File: config.mk
export PLATFORM = ihp-sg13g2
export DESIGN_NAME = param_stack
export DESIGN_NICKNAME = d
export VERILOG_FILES = /design/src/rtl/param_stack.sv
export SDC_FILE = /design/constraint.sdc
export NUM_CORES = 1
export LEC_CHECK = 0
export ABC_CLOCK_PERIOD_IN_PS = 1300
export BUFFER_PORTS_ARGS = -buffer_cell sg13g2_buf_4
export CORE_ASPECT_RATIO = 1.4
export CORE_UTILIZATION = 55
export CTS_CLUSTER_SIZE = 6
export DETAILED_ROUTE_END_ITERATION = 10
export PLACE_DENSITY = 0.84
export REMOVE_ABC_BUFFERS = 1
export SYNTH_ARGS = -nofsm -noshare
export SYNTH_HDL_FRONTEND = slang
export SYNTH_SLANG_ARGS = --single-unit
File: constraint.sdc
create_clock -name clk -period 1.3 [get_ports clk]
set_input_delay 0.195 -clock clk [delete_from_list [all_inputs] [get_ports clk]]
set_output_delay 0.195 -clock clk [all_outputs]
set_load 0.05 [all_outputs]
File: src/rtl/param_stack.sv
// Parametrised LIFO stack with replace-top, peek, occupancy and over/underflow pulses.
// Optional high-water-mark register and port are enabled by defining STACK_HWM_EN.
module param_stack #(
  parameter int WIDTH = 8,
  parameter int DEPTH = 4,
  localparam int CW = $clog2(DEPTH + 1)
) (
  input  logic             clk,
  input  logic             nrst,
  input  logic             clr,
  input  logic             push,
  input  logic             pop,
  input  logic [WIDTH-1:0] din,
  output logic [WIDTH-1:0] dout,
  output logic             dout_valid,
  output logic [WIDTH-1:0] top,
  output logic [CW-1:0]    count,
  output logic             full,
  output logic             empty,
  output logic             ovf,
`ifdef STACK_HWM_EN
  output logic [CW-1:0]    hwm,
`endif
  output logic             udf
);
  localparam int AW = (DEPTH > 1) ? $clog2(DEPTH) : 1;

  logic [WIDTH-1:0] r_mem [DEPTH];
  logic [CW-1:0]    r_count;
  logic [WIDTH-1:0] r_dout;
  logic             r_dv;
  logic             r_ovf;
  logic             r_udf;

  logic [CW-1:0]    w_cnt_m1;
  logic [AW-1:0]    w_wr_idx;
  logic [AW-1:0]    w_top_idx;
  logic             w_full;
  logic             w_empty;
  logic             w_repl;
  logic             w_push_ok;
  logic             w_pop_ok;
  logic [CW-1:0]    w_cnt_nxt;

  assign w_cnt_m1  = r_count - CW'(1);
  assign w_wr_idx  = r_count[AW-1:0];
  assign w_top_idx = w_cnt_m1[AW-1:0];
  assign w_full    = (r_count == CW'(DEPTH));
  assign w_empty   = (r_count == '0);

  // Push&pop on an empty stack degrades to a plain push.
  assign w_repl    = !clr && push && pop && !w_empty;
  assign w_push_ok = !clr && push && !w_repl && !w_full;
  assign w_pop_ok  = !clr && pop && !push && !w_empty;

  always_comb begin
    w_cnt_nxt = r_count;
    if (clr)            w_cnt_nxt = '0;
    else if (w_push_ok) w_cnt_nxt = r_count + CW'(1);
    else if (w_pop_ok)  w_cnt_nxt = w_cnt_m1;
  end

  always_ff @(posedge clk) begin
    if (w_repl)         r_mem[w_top_idx] <= din;
    else if (w_push_ok) r_mem[w_wr_idx]  <= din;
  end

  always_ff @(posedge clk or negedge nrst) begin
    if (!nrst) begin
      r_count <= '0;
      r_dout  <= '0;
      r_dv    <= 1'b0;
      r_ovf   <= 1'b0;
      r_udf   <= 1'b0;
    end else begin
      r_count <= w_cnt_nxt;
      r_dv    <= w_repl || w_pop_ok;
      r_ovf   <= !clr && push && !pop && w_full;
      r_udf   <= !clr && pop && !push && w_empty;
      if (w_repl || w_pop_ok) r_dout <= r_mem[w_top_idx];
    end
  end

`ifdef STACK_HWM_EN
  logic [CW-1:0] r_hwm;
  always_ff @(posedge clk or negedge nrst) begin
    if (!nrst)                  r_hwm <= '0;
    else if (clr)               r_hwm <= '0;
    else if (w_cnt_nxt > r_hwm) r_hwm <= w_cnt_nxt;
  end
  assign hwm = r_hwm;
`endif

  assign dout       = r_dout;
  assign dout_valid = r_dv;
  assign top        = w_empty ? '0 : r_mem[w_top_idx];
  assign count      = r_count;
  assign full       = w_full;
  assign empty      = w_empty;
  assign ovf        = r_ovf;
  assign udf        = r_udf;
endmodule

==> results of run 1 <==
timing repair:
item	in CTS	in global routing
setup endpoints to repair	6	7
setup buffers	0	2
resized for setup	2	7
layer usage:
metal	part of all wire (%)	track usage, %
Metal2	55	17.6
Metal3	41	9.31
Metal4	3.8	0.539
Metal5	0	0
worst max-delay path: cells and delay by family (launching register included):
kind	cells	cell delay, ps
buffers and inverters	2	250
muxes	1	220
DFF	1	210
and+or+nand+nor	1	120
power by group through the flow:
stage	combinational (µW)	clock (µW)	sequential (µW)
5_1_grt	633	612	2370
3_5_place_dp	580	0	2380
6_report	592	547	2350
3_3_place_gp	566	0	2370
2_1_floorplan	276	0	2460
4_1_cts	583	561	2360
cells by family after synthesis:
family / after synthesis / synth area share [%]
flops: 46 / 57.5
other cells: 1 / 0.185
compound gates: 7 / 1.76
buf+inv: 12 / 3.33
mux: 49 / 26.8
xor+xnor: 1 / 0.371
simple gates: 39 / 10.1
worst paths after layout:
path | to
max | top[3]
min | count[1]
max reg2reg | r_mem[3][1]
min reg2reg | r_mem[1][6]
max in group asynchronous | dout[3]
min in group asynchronous | count[0]
sequential cells by signal, summed over array words and instances (netlist names):
name,cells
dout_valid,1
dout,8
udf,1
ovf,1
count,3
r_mem,32
per-stage QoR:
stage               util [%]  TNS (ps)
floorplan                  -    -20600
global placement        67.2         0
detailed placement      67.2         0
CTS                     69.3         0
global route            70.0     -2.72
finish                  70.0         0
cell type report:
cell class / instances / area [µm²] / share of cell area (%)
inverter: 3 / 21.8 / 0.445
sequential: 46 / 2260 / 46.2
clock buffer: 9 / 131 / 2.67
timing repair buffer: 53 / 702 / 14.4
tie: 32 / 232 / 4.75
clock inverter: 2 / 10.9 / 0.223
multi-input combinational: 96 / 1530 / 31.4
cells in the final DEF, fill, tap and decap left out, types with 3 or more instances in the layout:
cell type,count
mux2_1,41
nor2_1,5
buf_8,3
buf_1,7
buf_2,8
nor4_1,3
and2_1,3
mux4_1,8
a21oi_1,3
dfrbpq_1,44
buf_4,44
tiehi,32
inv_1,4
nor3_1,4
nor2b_2,3
o21ai_1,3
nor2b_1,11
==> summary.txt, run 1 <==
Setup path
  • Worst-path fanout max: 8
  • Arr. time, crit path: 1030 ps
  • R2R Setup Slk: 200 ps
  • R2R depth: 6
  • Worst path slowest cell: mux4_1
  • Kind of start point of the critical path: flip-flop
  • Critical path required time: 1110 ps
  • Worst-path cell chain: buf_8 > mux4_1 > nor2b_1 > buf_4
  • Worst setup EP type: output pin
  • Crit Reg-Reg Startpoint: count[0]
  • Kind of critical path: reg -> out
  • Peak per-stage delay on the critical path: 220 ps
  • Launch point of the critical path: count[0]

Die
  • Number of core rows: 26
  • Horizontal die dimension: 106 µm
  • Die height: 135 µm
  • Tap Cells: 0
  • Die ar.: 14,300 µm²
  • Boundary pin count: 37
  • Starting utilization of the core area: 56.1%
  • Area of the placeable core: 6980 µm²

Power and ir drop
  • Part of the total power dissipated in the clock network: 15.7%
  • Internal Power: 2830 µW
  • VDD IR max: 3.97 mV
  • Pwr Density: 714 nW/µm²
  • Proportion of power drawn by combinational gates: 17.0%
  • Psw: 665 µW
  • Portion of total power attributed to sequential cells: 67.4%
  • Pwr Total: 3490 µW
  • Switching share of power: 19.1%
  • Leakage dissipation: 0.164 µW

Outcome
  • Status: finished clean

Routing
  • Number of violations reported at the end of detailed-routing iteration 0: 102
  • Post-detailed-routing wire length: 6410 µm
  • DR WL/cell: 26.6 µm
  • Metal3 wirelength from detailed routing: 2610 µm
  • DR pass1 iterations: 4
  • Vias per cell: 5.79
  • Number of remaining DRC errors: 0
  • Antenna Nets Post-Route: 0
  • Metal4 routed WL: 242 µm
  • Wl on Metal2: 3550 µm
  • Total number of vias: 1,395

Layout
  • Final instance area: 4890 µm²
  • Number of nets in the finished design: 254
  • Fraction of layout cells with a size suffix above 1: 27.0%
  • Layout Area Growth over Synthesis: 24.8%
  • Filler cells: 316
  • Diodes inserted: 0
  • Fin cells: 241

Timing
  • Min Hold Slack: 112 ps
  • Top achievable clock speed: 0.813 GHz
  • Fin crit period: 1230 ps
  • Headroom to the max-slew limit: 91.1%
  • Number of max-fanout violations in the final report: 0
  • Setup repair after global routing missed its margin: true
  • Share of the clock period used by the worst path after layout: 94.6%
  • Slew at the pin closest to its max-slew limit: 222 ps
  • Number of hold-slack violations in the final timing report: 0
  • Final setup fails: 0
  • Final Max Slew Viols: 0
  • Setup skew after layout: 3.35 ps
  • Setup ws final: 70.5 ps

Place
  • Detailed placement HPWL: 4980 µm
  • Final weighted congestion in routability-driven placement: 0.454
  • Buffers on Ports: 36
  • Placed instance area: 4690 µm²
  • Cell total after placement: 228
  • Post-Place Worst Slack: 142 ps

Yosys
  • Leading post-synthesis cells by instance count: dfrbpq_1 (46), mux2_1 (41), nor2b_1 (13)
  • Register area share after synthesis: 57.5%
  • Top cell type by total area after synthesis: dfrbpq_1
  • Synth top area share: 57.5%
  • Library cell with the highest instance count after synthesis: dfrbpq_1
  • Flip-flop cell with the highest count after synthesis: dfrbpq_1
  • Total number of yosys warnings: 1
  • Top cells by area, synth: dfrbpq_1 (58%), mux2_1 (19%), mux4_1 (7.8%)
  • Post-synthesis instance total: 155
  • Netlist cell types: 28
  • Mapped cell area: 3920 µm²
  • Per-instance average area after synthesis: 25.3 µm²
  • Number of synthesized register bits: 46

Clocking
  • Clk pin slew, worst setup/hold paths: 40 ps
  • Clock tree from TritonCTS: done
  • Source-to-sink clock delay at the later pin of the worst-skew pair: 230 ps
  • Clock root buffer: buf_4
  • Hold-fix buffers at CTS: 0
  • Number of H-tree branching levels: 3
  • Num CTS Buffers: 9
  • Maximum clock path buffer count: 2
  • Clk sink count: 46

Global route
  • Congestion Overflow GR: 0
  • Number of antenna violations at the first check in global routing: 0
  • Global-route wire length before repair: 10,100 µm
  • Aggregate global-route resource usage: 6.61%
  • Number of global-route vias before repair: 1,515
  • Pin count of the biggest net entering global routing: 9

Worst hold path
  • Min-Delay Path Depth: 2
  • Hold path startpoint: clr
  • Worst hold path type: in -> reg

Flow run
  • Max-cap violations: 0
(Power assumes the default switching activity.)
==> inputs of run 2 (changes only) <==
--- a/config.mk
+++ b/config.mk
@@ -5,7 +5,7 @@
 export SDC_FILE = /design/constraint.sdc
 export NUM_CORES = 1
 export LEC_CHECK = 0
-export ABC_CLOCK_PERIOD_IN_PS = 1300
+export ABC_CLOCK_PERIOD_IN_PS = 1500
 export BUFFER_PORTS_ARGS = -buffer_cell sg13g2_buf_4
 export CORE_ASPECT_RATIO = 1.4
 export CORE_UTILIZATION = 55
==> constraint.sdc (replaced) <==
create_clock -name clk -period 1.5 [get_ports clk]
set_input_delay 0.225 -clock clk [delete_from_list [all_inputs] [get_ports clk]]
set_output_delay 0.225 -clock clk [all_outputs]
set_load 0.05 [all_outputs]
==> summary.txt, run 2 (same netlist as run 1, synthesis figures left out) <==
Outcome
  • Status: finished clean

Routing
  • Wl on Metal2: 3650 µm
  • Vias per cell: 5.94
  • DR WL/cell: 27.1 µm
  • Number of violations reported at the end of detailed-routing iteration 0: 113
  • DR pass1 iterations: 4
  • Antenna Nets Post-Route: 0
  • Metal4 routed WL: 174 µm
  • Total number of vias: 1,420
  • Metal3 wirelength from detailed routing: 2660 µm
  • Post-detailed-routing wire length: 6480 µm
  • Number of remaining DRC errors: 0

Layout
  • Register Area: 2260 µm²
  • Final instance area: 4860 µm²
  • Fraction of layout cells with a size suffix above 1: 24.7%
  • Largest Register: r_mem
  • Total area of multi-input combinational cells: 1530 µm²
  • Most common library cell in the layout ignoring fill and taps: buf_4
  • Number of nets in the finished design: 252
  • Layout Area Growth over Synthesis: 23.9%
  • Utilization of the core after routing: 69.5%
  • Diodes inserted: 0
  • Filler cells: 284
  • Top library cells by usage in the layout, fill and taps aside: buf_4 (46), dfrbpq_1 (44), mux2_1 (41), tiehi (32), nor2b_1 (13)
  • Max FFs per register: 32

Setup path
  • Worst path most repeated cell: buf_4
  • Critical path required time: 1270 ps
  • Worst path slowest cell: dfrbpq_2
  • Worst-path cell chain: buf_1 > buf_4 > mux4_1 > nor2b_1 > buf_4
  • Worst-path fanout max: 7
  • Crit Reg-Reg Startpoint: count[1]
  • Worst setup EP type: output pin
  • Peak per-stage delay on the critical path: 240 ps
  • Kind of critical path: reg -> out
  • Arr. time, crit path: 1180 ps
  • Kind of start point of the critical path: flip-flop
  • Launch point of the critical path: count[1]

Die
  • Area of the placeable core: 6980 µm²
  • Horizontal die dimension: 106 µm
  • Tap Cells: 0
  • Starting utilization of the core area: 56.1%
  • Die height: 135 µm
  • Die ar.: 14,300 µm²
  • Number of core rows: 26
  • Boundary pin count: 37

Global route
  • Global-route wire length before repair: 10,300 µm
  • Congestion Overflow GR: 0
  • Number of antenna violations at the first check in global routing: 0
  • Pin count of the biggest net entering global routing: 9
  • Aggregate global-route resource usage: 6.84%
  • Number of global-route vias before repair: 1,485

Timing
  • Setup repair after global routing missed its margin: false
  • Setup skew after layout: 4.92 ps
  • Final Max Slew Viols: 0
  • Number of max-fanout violations in the final report: 0
  • Final setup fails: 0
  • Slew at the pin closest to its max-slew limit: 292 ps
  • Share of the clock period used by the worst path after layout: 93.4%
  • Fin crit period: 1400 ps
  • Top achievable clock speed: 0.714 GHz
  • Setup ws final: 99.4 ps
  • Headroom to the max-slew limit: 88.3%
  • Number of hold-slack violations in the final timing report: 0

Power and ir drop
  • Portion of total power attributed to sequential cells: 67.6%
  • Pwr Total: 3030 µW
  • Proportion of power drawn by combinational gates: 16.7%
  • Leakage dissipation: 0.171 µW
  • Pwr Density: 623 nW/µm²
  • Part of the total power dissipated in the clock network: 15.7%
  • Psw: 581 µW
  • Switching share of power: 19.2%
  • Internal Power: 2450 µW
  • VDD IR max: 2.93 mV

Clocking
  • Source-to-sink clock delay at the later pin of the worst-skew pair: 230 ps
  • Num CTS Buffers: 9
  • Clock root buffer: buf_4
  • Clk sink count: 46
  • Setup fix buffers added after clock tree synthesis: 0
  • Maximum clock path buffer count: 2
  • Clk pin slew, worst setup/hold paths: 40 ps
  • Number of H-tree branching levels: 3
  • Clock tree from TritonCTS: done

Place
  • Final weighted congestion in routability-driven placement: 0.453
  • Buffers on Ports: 36
  • Detailed placement HPWL: 5090 µm
  • Post-Place Worst Slack: 253 ps
  • Placed instance area: 4700 µm²

Worst hold path
  • Hold path startpoint: clr
  • Worst hold path type: in -> reg

Flow run
  • Max-cap violations: 0
run 2: cell count changes in the layout (fill, tap and decap cells not counted), sizes merged:
cell  previous run  this run
buf             62        60
run 2: final timing paths:
check	endpoint	slack (ps)	cells after the start
setup / recovery	top[6]	100	5
hold / removal	count[1]	150	2
setup reg to reg	r_mem[3][1]	300	6
hold reg to reg	r_mem[1][2]	320	1
max in group asynchronous	dout[4]	1020	2
min in group asynchronous	count[0]	210	1
run 2: power groups by stage:
stage	clock (µW)	combinational, µW	sequential [µW]
final	477	505	2050
after CTS	492	508	2050
after detailed placement	0	504	2070
after global placement	0	491	2060
after global routing	549	540	2060
after floorplan	0	239	2130
run 2: what timing repair did:
action | CTS | global route
hold buffers | 0 | 0
setup endpoints to repair | 0 | 6
resized for setup | 0 | 3
hold endpoints to repair | 0 | 0
run 2: metrics by stage:
stage	std cells	TNS (ps)	hold slack (ps)
finish	239	0	150
global route	239	0	122
CTS	239	0	141
detailed placement	228	0	311
global placement	228	0	308
floorplan	177	-11510	278
run 2: routing by layer:
layer   track usage [%]  up-vias  share of wire [%]
Metal1                -      743                  -
Metal3             9.65       27                 41
Metal2             18.7      650                 56
Metal5                0        -                  0
Metal4                0        0                2.7
run 2: area by class of cell:
type | instances | area share [%]
tie | 32 | 4.78
clock inverter | 2 | 0.224
multi-input combinational | 96 | 31.4
inverter | 3 | 0.448
clock buffer | 9 | 2.69
timing repair buffer | 51 | 13.9
sequential | 46 | 46.5
run 2: critical path: cells and delay by family (launching register included):
kind                   cells  cell delay [ps]
buffers and inverters      3              470
flip-flops                 1              240
multiplexers               1              120
AND/OR/NAND/NOR            1              120
==> inputs of run 3 (changes only) <==
--- a/config.mk
+++ b/config.mk
@@ -6,12 +6,12 @@
 export NUM_CORES = 1
 export LEC_CHECK = 0
 export ABC_CLOCK_PERIOD_IN_PS = 1500
-export BUFFER_PORTS_ARGS = -buffer_cell sg13g2_buf_4
 export CORE_ASPECT_RATIO = 1.4
 export CORE_UTILIZATION = 55
 export CTS_CLUSTER_SIZE = 6
 export DETAILED_ROUTE_END_ITERATION = 10
-export PLACE_DENSITY = 0.84
+export DONT_BUFFER_PORTS = 1
+export PLACE_DENSITY = 0.74
 export REMOVE_ABC_BUFFERS = 1
 export SYNTH_ARGS = -nofsm -noshare
 export SYNTH_HDL_FRONTEND = slang
==> summary.txt, run 3 (same netlist as run 1, synthesis figures left out) <==
Timing
  • Slew at the pin closest to its max-slew limit: 325 ps
  • Share of the clock period used by the worst path after layout: 92.5%
  • Fin crit period: 1390 ps
  • Setup skew after layout: 3.09 ps
  • Setup repair after global routing missed its margin: false
  • Final setup fails: 0
  • Final Max Slew Viols: 0
  • Number of max-fanout violations in the final report: 0
  • Number of hold-slack violations in the final timing report: 0
  • Headroom to the max-slew limit: 87.0%
  • Top achievable clock speed: 0.721 GHz

Setup path
  • Launch point of the critical path: count[0]
  • Crit Reg-Reg Startpoint: count[0]
  • Worst-path cell chain: buf_2 > mux4_1 > nor2b_1 > buf_8
  • Worst-path fanout max: 8
  • Peak per-stage delay on the critical path: 290 ps
  • Kind of start point of the critical path: flip-flop
  • Endpoint of the worst register-to-register path: r_mem[0][7]
  • Worst path slowest cell: mux4_1
  • Worst setup EP type: output pin
  • Arr. time, crit path: 1160 ps
  • R2R depth: 5
  • R2R Setup Slk: 250 ps
  • Critical path required time: 1270 ps
  • Kind of critical path: reg -> out

Die
  • Starting utilization of the core area: 56.1%
  • Number of core rows: 26
  • Boundary pin count: 37
  • Tap Cells: 0
  • Die height: 135 µm
  • Horizontal die dimension: 106 µm
  • Area of the placeable core: 6980 µm²
  • Die ar.: 14,300 µm²

Clocking
  • Number of H-tree branching levels: 3
  • Source-to-sink clock delay at the later pin of the worst-skew pair: 230 ps
  • Clk pin slew, worst setup/hold paths: 40 ps
  • Clock tree from TritonCTS: done
  • Setup fix buffers added after clock tree synthesis: 0
  • Maximum clock path buffer count: 2
  • Clk sink count: 46
  • Hold-fix buffers at CTS: 0
  • Clock root buffer: buf_4
  • Num CTS Buffers: 9

Place
  • Cell total after placement: 202
  • Final weighted congestion in routability-driven placement: 0.467
  • Buffers on Ports: 0
  • Detailed placement HPWL: 5000 µm

Global route
  • Aggregate global-route resource usage: 6.64%
  • Number of global-route vias before repair: 1,383
  • Number of antenna violations at the first check in global routing: 0
  • Global-route wire length before repair: 10,000 µm
  • Pin count of the biggest net entering global routing: 15
  • Congestion Overflow GR: 0

Layout
  • Number of nets in the finished design: 226
  • Fin cells: 213
  • Diodes inserted: 0
  • Fraction of layout cells with a size suffix above 1: 13.1%
  • Utilization of the core after routing: 64.0%
  • Top library cells by usage in the layout, fill and taps aside: dfrbpq_1 (46), mux2_1 (41), tiehi (32), buf_4 (14), nor2b_1 (13)
  • Layout Area Growth over Synthesis: 14.0%
  • Max FFs per register: 32
  • Largest Register: r_mem
  • Filler cells: 328
  • Most common library cell in the layout ignoring fill and taps: dfrbpq_1

Routing
  • Number of remaining DRC errors: 0
  • Antenna Nets Post-Route: 0
  • Post-detailed-routing wire length: 6400 µm
  • Total number of vias: 1,324
  • Vias per cell: 6.22
  • DR pass1 iterations: 4
  • Number of violations reported at the end of detailed-routing iteration 0: 81
  • DR WL/cell: 30.1 µm

Worst hold path
  • Min-Delay Path Depth: 1
  • Hold worst-path end: count[1]
  • Worst hold path type: in -> reg
  • Hold path startpoint: clr

Flow run
  • Max-cap violations: 0

Power and ir drop
  • Leakage dissipation: 0.185 µW
  • Pwr Density: 656 nW/µm²
  • VDD IR max: 3.66 mV

Outcome
  • Status: finished clean
==> run 3: cell count changes in the layout (fill, tap and decap cells not counted), sizes merged <==
cell | before | now
buf | 60 | 34
==> run 3: what timing repair did <==
action	4_1_cts	5_1_grt
endpoints found under the hold margin	0	0
setup endpoints to repair	0	1
gates resized for setup	0	1
==> run 3: final cells by class <==
cell class	instances	area (µm²)	share of cell area, %
clock buffer	9	131	2.93
inverter	3	21.8	0.488
tie	32	232	5.20
multi-input combinational	96	1530	34.2
timing repair buffer	25	290	6.50
clock inverter	2	10.9	0.244
sequential	46	2250	50.5
==> run 3: worst max-delay path, delay by kind of cell (launching register included) <==
family / cells / cell delay [ps]
flops: 1 / 220
buf+inv: 2 / 320
simple gates: 1 / 100
mux: 1 / 290
==> run 3: how the worst max path moves through the flow <==
stage / to / slack (ps) / depth (start not counted)
after CTS: top[4] / 60 / 4
after floorplan: dout[0] / -650 / 3
after detailed placement: r_mem[3][6] / 240 / 6
after global placement: r_mem[0][1] / 270 / 5
after global routing: top[1] / 10 / 4
final: top[1] / 110 / 4
==> run 3: routing by layer <==
layer / GRT usage, % / vias up / routed length, µm
Metal1: - / 682 / -
Metal2: 17.9 / 599 / 3510
Metal3: 9.31 / 43 / 2670
Metal4: 0.370 / 0 / 224
Metal5: 0 / - / 0
==> run 3: metrics by stage <==
stage | instance area (µm²) | setup TNS, ps | total power, µW | setup slack, ps | hold WS, ps
floorplan | 4030 | -11510 | 2370 | -646 | 278
detailed placement | 4320 | 0 | 2470 | 243 | 284
CTS | 4460 | 0 | 2940 | 63.8 | 42.4
global placement | 4320 | 0 | 2450 | 270 | 281
finish | 4470 | 0 | 2930 | 113 | 46.7
global route | 4470 | 0 | 3030 | 12.1 | 25.3
==> run 3: power by group <==
| group | switching [µW] | internal, µW |
|---|---|---|
| registers | 178 | 1960 |
| clock network | 257 | 224 |
| logic | 123 | 190 |
